$ cat config.mk
export PLATFORM = ihp-sg13g2
export DESIGN_NAME = hall_pulse_conditioner
export DESIGN_NICKNAME = d
export VERILOG_FILES = /design/src/rtl/hall_pulse_conditioner.sv
export SDC_FILE = /design/constraint.sdc
export NUM_CORES = 1
export LEC_CHECK = 0
export ABC_CLOCK_PERIOD_IN_PS = 1500
export BUFFER_PORTS_ARGS = -buffer_cell sg13g2_buf_4
export CAP_MARGIN = 20
export CORE_AREA = 18 18 263 266
export CTS_CLUSTER_SIZE = 7
export DETAILED_ROUTE_END_ITERATION = 10
export DIE_AREA = 0 0 281 284
export GPL_ROUTABILITY_DRIVEN = 0
export PLACE_DENSITY_LB_ADDON = 0.25
export SLEW_MARGIN = 30
export SYNTH_ARGS = -nofsm -noshare
export SYNTH_HDL_FRONTEND = slang
export SYNTH_SLANG_ARGS = --single-unit
export TNS_END_PERCENT = 1
$ cat constraint.sdc
create_clock -name clk -period 1.5 [get_ports clk]
set_input_delay 0.375 -clock clk [delete_from_list [all_inputs] [get_ports clk]]
set_output_delay 0.375 -clock clk [all_outputs]
set_load 0.02 [all_outputs]
$ cat src/rtl/hall_pulse_conditioner.sv
// Hall-sensor front end: per-channel synchroniser, debounce filter, rise strobe,
// rise-to-rise period measurement with stall detection, and a selectable period readout.
module hall_pulse_conditioner #(
  parameter int N_CHANNELS      = 6,
  parameter int DEBOUNCE_CYCLES = 16,
  parameter int PERIOD_WIDTH    = 16
) (
  input  logic                    clk,
  input  logic                    reset,
  input  logic                    enable,
  input  logic [N_CHANNELS-1:0]   hall_in,
  output logic [N_CHANNELS-1:0]   pulse_level,
  output logic [N_CHANNELS-1:0]   pulse_rise,
  output logic [N_CHANNELS-1:0]   stall,
  output logic [N_CHANNELS-1:0]   period_valid,
  input  logic [3:0]              period_sel,
  output logic [PERIOD_WIDTH-1:0] period_data
);

  localparam logic [7:0]              CNT_LAST = 8'(DEBOUNCE_CYCLES - 1);
  localparam logic [PERIOD_WIDTH-1:0] PC_MAX   = '1;
  localparam logic [PERIOD_WIDTH-1:0] PC_ONE   = PERIOD_WIDTH'(1);

  logic [N_CHANNELS-1:0]   sync1_q, sync2_q;
  logic [N_CHANNELS-1:0]   filt_q, filt_d;
  logic [N_CHANNELS-1:0]   rise_q, rise_d;
  logic [N_CHANNELS-1:0]   stall_q, stall_d;
  logic [N_CHANNELS-1:0]   rise_seen_q, rise_seen_d;
  logic [N_CHANNELS-1:0]   pvalid_q, pvalid_d;
  logic [7:0]              cnt_q  [N_CHANNELS];
  logic [7:0]              cnt_d  [N_CHANNELS];
  logic [PERIOD_WIDTH-1:0] pc_q   [N_CHANNELS];
  logic [PERIOD_WIDTH-1:0] pc_d   [N_CHANNELS];
  logic [PERIOD_WIDTH-1:0] preg_q [N_CHANNELS];
  logic [PERIOD_WIDTH-1:0] preg_d [N_CHANNELS];
  logic [PERIOD_WIDTH-1:0] pdata_q, pdata_d;
  logic [N_CHANNELS-1:0]   accept;
  logic [N_CHANNELS-1:0]   rise_acc;

  always_comb begin
    accept   = '0;
    rise_acc = '0;
    for (int i = 0; i < N_CHANNELS; i++) begin
      accept[i]   = enable && (sync2_q[i] != filt_q[i]) && (cnt_q[i] == CNT_LAST);
      rise_acc[i] = accept[i] && sync2_q[i];
    end
  end

  always_comb begin
    filt_d      = filt_q;
    rise_d      = '0;
    stall_d     = stall_q;
    rise_seen_d = rise_seen_q;
    pvalid_d    = pvalid_q;
    for (int i = 0; i < N_CHANNELS; i++) begin
      cnt_d[i]  = cnt_q[i];
      pc_d[i]   = pc_q[i];
      preg_d[i] = preg_q[i];
      if (!enable) begin
        filt_d[i]      = 1'b0;
        stall_d[i]     = 1'b0;
        rise_seen_d[i] = 1'b0;
        pvalid_d[i]    = 1'b0;
        cnt_d[i]       = '0;
        pc_d[i]        = '0;
        preg_d[i]      = '0;
      end else begin
        if (sync2_q[i] == filt_q[i]) begin
          cnt_d[i] = '0;
        end else if (!accept[i]) begin
          cnt_d[i] = cnt_q[i] + 8'd1;
        end else begin
          filt_d[i] = sync2_q[i];
          cnt_d[i]  = '0;
        end
        // A rise on the saturating edge wins: the counter restarts and stall clears.
        if (rise_acc[i]) begin
          preg_d[i]      = pc_q[i];
          pc_d[i]        = PC_ONE;
          stall_d[i]     = 1'b0;
          rise_seen_d[i] = 1'b1;
          pvalid_d[i]    = pvalid_q[i] | rise_seen_q[i];
          rise_d[i]      = 1'b1;
        end else begin
          pc_d[i]    = (pc_q[i] == PC_MAX) ? pc_q[i] : pc_q[i] + PC_ONE;
          stall_d[i] = stall_q[i] | (pc_q[i] == PC_MAX);
        end
      end
    end
  end

  always_comb begin
    pdata_d = '0;
    if (enable) begin
      for (int i = 0; i < N_CHANNELS; i++) begin
        if (period_sel == 4'(i)) pdata_d = preg_q[i];
      end
    end
  end

  always_ff @(posedge clk or negedge reset) begin
    if (!reset) begin
      sync1_q     <= '0;
      sync2_q     <= '0;
      filt_q      <= '0;
      rise_q      <= '0;
      stall_q     <= '0;
      rise_seen_q <= '0;
      pvalid_q    <= '0;
      pdata_q     <= '0;
      for (int i = 0; i < N_CHANNELS; i++) begin
        cnt_q[i]  <= '0;
        pc_q[i]   <= '0;
        preg_q[i] <= '0;
      end
    end else begin
      sync1_q     <= hall_in;
      sync2_q     <= sync1_q;
      filt_q      <= filt_d;
      rise_q      <= rise_d;
      stall_q     <= stall_d;
      rise_seen_q <= rise_seen_d;
      pvalid_q    <= pvalid_d;
      pdata_q     <= pdata_d;
      for (int i = 0; i < N_CHANNELS; i++) begin
        cnt_q[i]  <= cnt_d[i];
        pc_q[i]   <= pc_d[i];
        preg_q[i] <= preg_d[i];
      end
    end
  end

  assign pulse_level  = filt_q;
  assign pulse_rise   = rise_q;
  assign stall        = stall_q;
  assign period_valid = pvalid_q;
  assign period_data  = pdata_q;

endmodule
==> impl_metrics.yaml, run 1 <==
outcome:
  status: "finished, final reports clean"
logic_synthesis:
  syn-instance-count: 1530
  synth-main-ff-cell: "dfrbpq_1"
  synth_top_cell_by_area: "dfrbpq_1"
  synthTopCellsByCount: "298 x dfrbpq_1, 190 x a21oi_1, 176 x nand2_1"
  ys_seq_area_share_pct: 54.5
  synth.area.top_cells: "dfrbpq_1 55%, a21oi_1 6.4%, nand2_1 4.8%"
  syn_nets: 1543
  ys_ff_latch: 298
  yosys_warnings: 1
  synth_top_area_share_pct: 54.5
  synth.most_common_cell: "dfrbpq_1"
  synth_area_um2: 26800
  syn_area_per_cell_um2: 17.5
  yosysUniqueCellTypes: 34
worst_setup_path:
  cp-end-kind: "flip-flop"
  rrSetupSlack_ns: 0.17
  timing.rr.end: "pc_q[25]"
  arrival_ns: 1.53
  crit_path_start: "pc_q[18]"
  cp_max_fo: 6
  start_kind: "flip-flop"
  ff2ff_path_depth: 4
  worst-setup-path-type: "reg2reg"
  worstPathRequired_ns: 1.70
  critPathCapture: "pc_q[25]"
  r2r-start: "pc_q[18]"
power_and_ir_drop:
  combPwrFrac_pct: 2.3
  ir_worst_vdd_uv: 16800
  seq_power_share_pct: 57.7
  switching_share_pct: 14.6
  p_per_area_nw_per_um2: 621
  cellLeakagePower_nw: 2040
  internal_power_mw: 16.1
  p_switching_mw: 2.75
  clockPowerShare_pct: 40.0
grt:
  grt_usage_pct: 7.90
  grt_pass1_wl_um: 76600
  grt_max_degree: 9
  overflow: 0
  grt_pass1_vias: 11500
  antenna_found_initial: 0
cts:
  htree_levels: 3
  cts_resized: 0
  cts_buffer_depth: 3
  clkTransAtPathRegs_ns: 0.02
  cts_sinks: 298
  clk_latency_ns: 0.32
  cts_tree: "built"
  cts_hold_buf: 0
  postCtsSetupBuffers: 0
  clockRootBuffer: "buf_8"
  cts_buffers: 52
layout:
  finalNonFillerCells: 1700
  layout.nets: 1709
  nFillCells: 3324
  final_area_um2: 30300
  n_antenna_cell: 0
  area_delta_synth_final_pct: 13.3
  drive_above_1_share_pct: 10.6
route:
  drt_iter0_drc: 450
  wl_metal3_um: 21500
  dr_wl_metal4_um: 1070
  wirelength_um: 48200
  vias: 11100
  ant_nets: 0
  wl_per_cell_um: 28.4
  drc_errors: 0
  drtPass1Iterations: 4
  viasPerCell: 6.53
  wl_metal2_um: 25600
sta:
  final.setup_skew_ns: 0.00695
  slew_violations: 0
  worst_pin_slew_ns: 0.372
  fanout_violations: 0
  max_freq_ghz: 0.754
  rsz0062_at_grt: "false"
  setup_tns_ns: 0
  relSlewSlack_pct: 85.2
  fin_crit_ns: 1.33
  hold_viol: 0
  setup_viol: 0
  period_share_pct: 88.5
floorplan:
  die-area_um2: 79800
  rows: 65
  tapCellCount: 0
  ios: 53
  die_height_um: 284
  core_um2: 60000
  start_util_pct: 44.6
  die_x_um: 281
placement:
  dp.cells: 1640
  dpl-instance-area_um2: 27900
  io_buffers: 52
  dp_hpwl_um: 36900
job:
  max_cap_viol_count: 0
min_path:
  hp-class: "in2reg"
==> critical path: stages, from the launching register on <==
cell and delay (ns):
dfrbpq_1 0.27, nand4_1 0.28, or2_1 0.23, nor4_1 0.23, mux2_1 0.21
==> cell type report <==
| cell class | instances | area (um^2) | area share (%) |
|---|---|---|---|
| Clock buffer | 58 | 2410 | 7.96 |
| Inverter | 56 | 307 | 1.01 |
| Multi-Input combinational cell | 1031 | 10400 | 34.3 |
| Sequential cell | 298 | 14600 | 48.1 |
| Timing Repair Buffer | 257 | 2600 | 8.59 |
==> state kept, by name, summed over array words and instances, names as in the netlist <==
signal and count:
period_data 16, sync2_q 6, rise_seen_q 6, cnt_q 48
preg_q 96, sync1_q 6, pc_q 96, pulse_rise 6
pulse_level 6, period_valid 6, stall 6
==> power groups by stage <==
stage | logic (mW) | clock network (mW) | registers [mW]
final | 0.427 | 7.54 | 10.9
after CTS | 0.431 | 7.60 | 10.9
after detailed placement | 0.428 | 0 | 11.0
after global routing | 0.473 | 7.90 | 10.9
after global placement | 0.419 | 0 | 11.0
after floorplan | 0.212 | 0 | 10.9
==> cell usage in the layout (no fill, tap or decap), drive strengths merged <==
cell / Yosys / final
a221oi: 17 / 17
or2: 4 / 4
a21oi: 190 / 190
xnor2: 10 / 10
a22oi: 9 / 9
nor4: 28 / 28
and4: 34 / 34
o21ai: 44 / 44
nand3b: 14 / 14
buf: 145 / 315
and3: 16 / 16
or4: 3 / 3
nand4: 29 / 29
nor2: 92 / 92
nor3: 106 / 106
a21o: 6 / 6
mux2: 53 / 53
nand2: 176 / 176
dfrbpq: 298 / 298
nor2b: 15 / 15
nand3: 46 / 46
nand2b: 48 / 48
or3: 15 / 15
inv: 56 / 56
xor2: 33 / 33
and2: 43 / 43
==> through the flow <==
| stage | power (mW) | setup WS, ns | hold WS (ns) | util (%) |
|---|---|---|---|---|
| floorplan | 11.1 | 0.280 | 0.184 | - |
| global placement | 11.4 | 0.150 | 0.185 | 46.5 |
| detailed placement | 11.4 | 0.135 | 0.184 | 46.5 |
| CTS | 18.9 | 0.125 | 0.110 | 50.5 |
| global route | 19.2 | 0.0312 | 0.101 | 50.5 |
| finish | 18.8 | 0.173 | 0.146 | 50.5 |
==> cells by family (layout without fill, tap and decap cells) <==
logic type,Yosys count,in the layout,share of synthesized area (%)
buffers and inverters,201,371,6.60
AO/OA/AOI/OAI,266,266,9.50
multiplexers,53,53,3.59
AND/OR/NAND/NOR,669,669,23.4
flip-flops,298,298,54.5
XOR/XNOR,43,43,2.33
==> worst min-delay path by stage <==
stage	from	to	slack (ns)	cells past startpoint
after global placement	sync1_q[0]	sync2_q[0]	0.18	0
after detailed placement	sync1_q[3]	sync2_q[3]	0.18	0
after CTS	hall_in[1]	sync1_q[1]	0.11	1
after global routing	hall_in[2]	sync1_q[2]	0.10	1
final	hall_in[4]	sync1_q[4]	0.15	1
after floorplan	sync1_q[0]	sync2_q[0]	0.18	0
==> per-layer routing <==
layer / track usage (%) / vias to the layer above / part of all wire [%]
Metal1: - / 5837 / -
Metal2: 19.6 / 5111 / 53
Metal3: 12.7 / 150 / 45
Metal4: 0.125 / 0 / 2.2
Metal5: 0 / - / 0
Power figures use the tool's default switching activity.
==> run 2: changes to the inputs <==
GPL_TIMING_DRIVEN = 0   (was default)
==> run 2 against run 1 <==
  * Clock skew increased by 0.0022 ns
  * Combinational power increased by 15%
  * Cell area increased by 2.9%
  * Hold slack got worse by 0.0032 ns
  * Sequential power about the same
  * First-iteration DRC count increased by 46%
  * Global-route usage increased by 0.93 points
  * Clock-buffer cell count unchanged
  * Sequential share of layout area decreased by 1.3 points
  * Fmax decreased by 8.1%
  * Non-clock buffer count increased by 71
  * Die area unchanged
  * Critical path type unchanged
  * Largest cell class unchanged
==> impl_metrics.yaml, run 2 (synthesis results as in run 1) <==
layout:
  reg_top3: "pc_q (96), preg_q (96), cnt_q (48)"
  nFillCells: 3298
  n_antenna_cell: 0
  area_delta_synth_final_pct: 16.5
  drive_above_1_share_pct: 15.6
  fin_util_pct: 52.0
  layout.nets: 1780
  mostFrequentLayoutCells: "292 x dfrbpq_1, 189 x a21oi_1, 171 x nand2_1"
  layout_commonest_cell: "dfrbpq_1"
floorplan:
  die_height_um: 284
  start_util_pct: 44.6
  ios: 53
  core_um2: 60000
  die_x_um: 281
  tapCellCount: 0
  rows: 65
  die-area_um2: 79800
cts:
  clkTransAtPathRegs_ns: 0.03
  cts_sinks: 298
  cts_buffer_depth: 3
  cts_tree: "built"
  clk_latency_ns: 0.32
  cts_hold_buf: 0
  htree_levels: 3
  cts_buffers: 52
  clockRootBuffer: "buf_8"
sta:
  hold_slack_ns: 0.142
  hold_viol: 0
  slew_violations: 0
  relSlewSlack_pct: 84.8
  worst_pin_slew_ns: 0.381
  rsz0062_at_grt: "true"
  final.setup_skew_ns: 0.00912
  fanout_violations: 0
  setup_viol: 0
  max_freq_ghz: 0.692
  period_share_pct: 96.3
  fin_crit_ns: 1.44
worst_setup_path:
  crit_chain: "buf_4 -> nor4_2 -> and4_2 -> buf_8 -> buf_4 -> buf_4 -> buf_4 -> nand2_1 -> a21oi_1"
  r2r-start: "cnt_q[20]"
  worstPathRequired_ns: 1.69
  crit_path_frequent_cell: "buf_4"
  timing.rr.end: "preg_q[34]"
  crit_slowest_cell: "and4_2"
  cp_max_fo: 8
  cp-end-kind: "flip-flop"
  rrSetupSlack_ns: 0.06
  max_stage_delay_ns: 0.26
  ff2ff_path_depth: 9
  worst-setup-path-type: "reg2reg"
  start_kind: "flip-flop"
  arrival_ns: 1.63
route:
  drtPass1Iterations: 5
  viasPerCell: 6.67
  vias: 11800
  drt_iter0_drc: 659
  wl_metal3_um: 24400
  drc_errors: 0
  dr_wl_metal4_um: 1860
  wirelength_um: 54500
  ant_nets: 0
  wl_per_cell_um: 30.7
  wl_metal2_um: 28200
grt:
  grt_usage_pct: 8.84
  grt_pass1_vias: 11800
  overflow: 0
  grt_pass1_wl_um: 83600
  antenna_found_initial: 1
  grt_max_degree: 9
placement:
  dp_hpwl_um: 41600
  io_buffers: 47
power_and_ir_drop:
  cellLeakagePower_nw: 2000
  ir_worst_vdd_uv: 18500
  p_per_area_nw_per_um2: 606
  total_power_mw: 18.9
min_path:
  hold_start: "hall_in[5]"
  hold_end: "sync1_q[5]"
  hp-class: "in2reg"
  holdPathStages: 1
job:
  max_cap_viol_count: 0
outcome:
  status: "finished, final reports clean"
==> run 2: changes by cell type in the layout (fill, tap and decap cells not counted), sizes merged <==
cell and delta:
buf +71
==> run 2: worst max-delay path: cells and delay by family, from the launching register on <==
family | cells | cell delay (ns)
flip-flops | 1 | 0.17
AO/OA/AOI/OAI | 1 | 0.09
buffers and inverters | 5 | 0.52
AND/OR/NAND/NOR | 3 | 0.54
==> run 2: area by class of cell <==
cell class / instances / area, um^2 / share of cell area, %
Timing Repair Buffer: 185 / 1940 / 6.21
Buffer: 143 / 1480 / 4.75
Inverter: 56 / 310 / 0.995
Multi-Input combinational cell: 1031 / 10400 / 33.5
Clock buffer: 58 / 2410 / 7.74
Sequential cell: 298 / 14600 / 46.8
==> run 2: what timing repair did <==
action                                  in CTS  in global routing
endpoints found under the setup margin     246                120
pin swaps                                    5                  6
setup buffers                                8                  6
gates resized for setup                     53                 40
==> run 2: report_power, final <==
group	total, mW	switching [mW]	internal, mW
logic	0.490	0.331	0.159
registers	10.9	0.0302	10.8
clock network	7.57	2.46	5.11
==> run 2: how the worst max path moves through the flow <==
stage	from	endpoint	slack, ns	cells past startpoint
floorplan	period_sel[2]	period_data[10]	0.28	5
global placement	reset	pc_q[59]	-1.09	1
detailed placement	enable	rise_seen_q[0]	-1.16	9
CTS	cnt_q[12]	preg_q[31]	0.0004	11
global route	cnt_q[28]	preg_q[62]	-0.02	8
finish	cnt_q[20]	preg_q[34]	0.06	9
==> run 2: per-stage QoR <==
stage	worst slack [ns]	instances	TNS, ns	instance area (um^2)
after floorplan	0.280	1530	0	26800
final	0.0559	1771	0	31200
after global routing	-0.0157	1771	-0.0533	31200
after detailed placement	-1.16	1701	-181.60	28300
after global placement	-1.09	1577	-311.89	27400
after CTS	0.000400	1766	0	31000
==> run 2: per-layer routing <==
layer	up-vias	global-route usage [%]	share of wire, %
Metal1	5981	-	-
Metal3	295	14.1	45
Metal5	-	0	0.015
Metal4	4	0.0542	3.4
Metal2	5529	22.0	52
==> run 3: changes to the inputs <==
SETUP_SLACK_MARGIN = 0.15   (was default)
SLEW_MARGIN = 40   (was 30)
==> run 3 against run 2 <==
  * Via count rose by 0.27%
  * Utilization increased by 1.9 points
  * Combinational power up 5.3%
  * Final cell count grew 0.34%
  * Routed wire length increased by 0.98%
  * Hold slack worse by 0.0020 ns
  * Critical path type unchanged
==> impl_metrics.yaml, run 3 (synthesis results as in run 1) <==
outcome:
  status: "finished, final reports clean"
placement:
  dpl_worst_slack_ns: -1.16
  dp_hpwl_um: 41600
  io_buffers: 47
  dp.cells: 1701
route:
  wl_per_cell_um: 30.9
  vias: 11800
  wirelength_um: 55000
  ant_nets: 0
  drc_errors: 0
  drt_iter0_drc: 651
  viasPerCell: 6.66
  drtPass1Iterations: 5
worst_setup_path:
  cp-end-kind: "flip-flop"
  worstPathRequired_ns: 1.70
  cp_max_fo: 4
  ff2ff_path_depth: 14
  arrival_ns: 1.65
  timing.rr.end: "period_valid[5]"
  crit_slowest_cell: "dfrbpq_2"
  rrSetupSlack_ns: 0.05
  start_kind: "flip-flop"
  crit_chain: "and4_1 -> buf_8 -> nand3_1 -> buf_1 -> buf_1 -> buf_1 -> buf_1 -> buf_1 -> buf_1 -> buf_1 -> buf_1 -> buf_2 -> nor3_1 -> a21o_1"
  crit_path_frequent_cell: "buf_1"
  r2r-start: "cnt_q[1]"
  worst-setup-path-type: "reg2reg"
  max_stage_delay_ns: 0.20
layout:
  n_antenna_cell: 0
  layout.nets: 1786
  area_delta_synth_final_pct: 20.7
  drive_above_1_share_pct: 20.1
  layout_commonest_cell: "dfrbpq_1"
  reg_top3: "pc_q (96), preg_q (96), cnt_q (48)"
  finalNonFillerCells: 1777
  mostFrequentLayoutCells: "270 x dfrbpq_1, 177 x a21oi_1, 155 x nand2_1"
  ff_latch_area_um2: 14600
  multi_input_area_um2: 10600
  nFillCells: 3219
sta:
  period_share_pct: 96.4
  fin_crit_ns: 1.45
  worst_pin_slew_ns: 0.385
  setup_slack_ns: 0.0546
  hold_slack_ns: 0.140
  hold_viol: 0
  rsz0062_at_grt: "true"
  slew_violations: 0
  setup_viol: 0
  final.setup_skew_ns: 0.0105
  fanout_violations: 0
  max_freq_ghz: 0.692
  relSlewSlack_pct: 84.7
floorplan:
  die-area_um2: 79800
  rows: 65
  die_x_um: 281
  ios: 53
  tapCellCount: 0
  die_height_um: 284
  start_util_pct: 44.6
  core_um2: 60000
min_path:
  hold_end: "sync1_q[5]"
  holdPathStages: 1
  hp-class: "in2reg"
  hold_start: "hall_in[5]"
cts:
  cts_buffer_depth: 3
  clk_latency_ns: 0.32
  cts_hold_buf: 0
  htree_levels: 3
  clockRootBuffer: "buf_8"
  cts_buffers: 52
  cts_tree: "built"
  cts_sinks: 298
  clkTransAtPathRegs_ns: 0.02
power_and_ir_drop:
  ir_worst_vdd_uv: 17100
  cellLeakagePower_nw: 1970
  p_per_area_nw_per_um2: 587
grt:
  grt_usage_pct: 8.85
  grt_pass1_wl_um: 83700
  grt_pass1_vias: 11800
  antenna_found_initial: 1
  grt_max_degree: 9
  overflow: 0
job:
  max_cap_viol_count: 0
-- run 3: timing repair --
action | in CTS | in global routing
pin swaps | 8 | 35
setup buffers | 16 | 3
cloned | 0 | 0
endpoints found under the setup margin | 320 | 193
gates resized for setup | 78 | 181
endpoints found under the hold margin | 0 | 0
-- run 3: report_power, final --
part	switching, mW	internal (mW)	total (mW)
Clock	2.47	5.11	7.57
Combinational	0.336	0.179	0.516
Sequential	0.0309	10.8	10.9
-- run 3: per-stage QoR --
stage               power [mW]  cell area [um^2]  util [%]  TNS, ns
floorplan                 11.1             26800         -        0
global placement          11.4             27400      45.7  -311.89
detailed placement        11.4             28300      47.2  -181.60
CTS                       19.0             31200      51.9        0
global route              19.3             32300      53.8   -0.105
finish                    19.0             32300      53.8        0
-- run 3: final cells by class --
cell class | count | share of cell area [%]
inverter | 56 | 1.03
timing repair buffer | 189 | 7.68
multi-input combinational | 1031 | 32.7
sequential | 298 | 45.3
clock buffer | 58 | 7.47
buffer | 145 | 5.73
-- run 3: how the worst max path moves through the flow --
stage,from,to,cells past startpoint
final,cnt_q[1],period_valid[5],14
after global routing,cnt_q[1],rise_seen_q[5],14
after CTS,enable,preg_q[47],9
after detailed placement,enable,rise_seen_q[0],9
after global placement,reset,pc_q[59],1
after floorplan,period_sel[2],period_data[10],5
-- run 3: metal layers --
layer / up-vias / wire length (um) / GRT usage, %
Metal1: 6003 / - / -
Metal2: 5516 / 28500 / 22.1
Metal3: 320 / 24400 / 14.1
Metal4: 2 / 2030 / 0.0542
Metal5: - / 0 / 0
-- run 3: worst max-delay path: cells and delay by family (launching register included) --
kind	cells	cell delay, ns
flip-flops	1	0.20
buffers and inverters	10	0.68
AND/OR/NAND/NOR	3	0.36
AO/OA/AOI/OAI	1	0.10
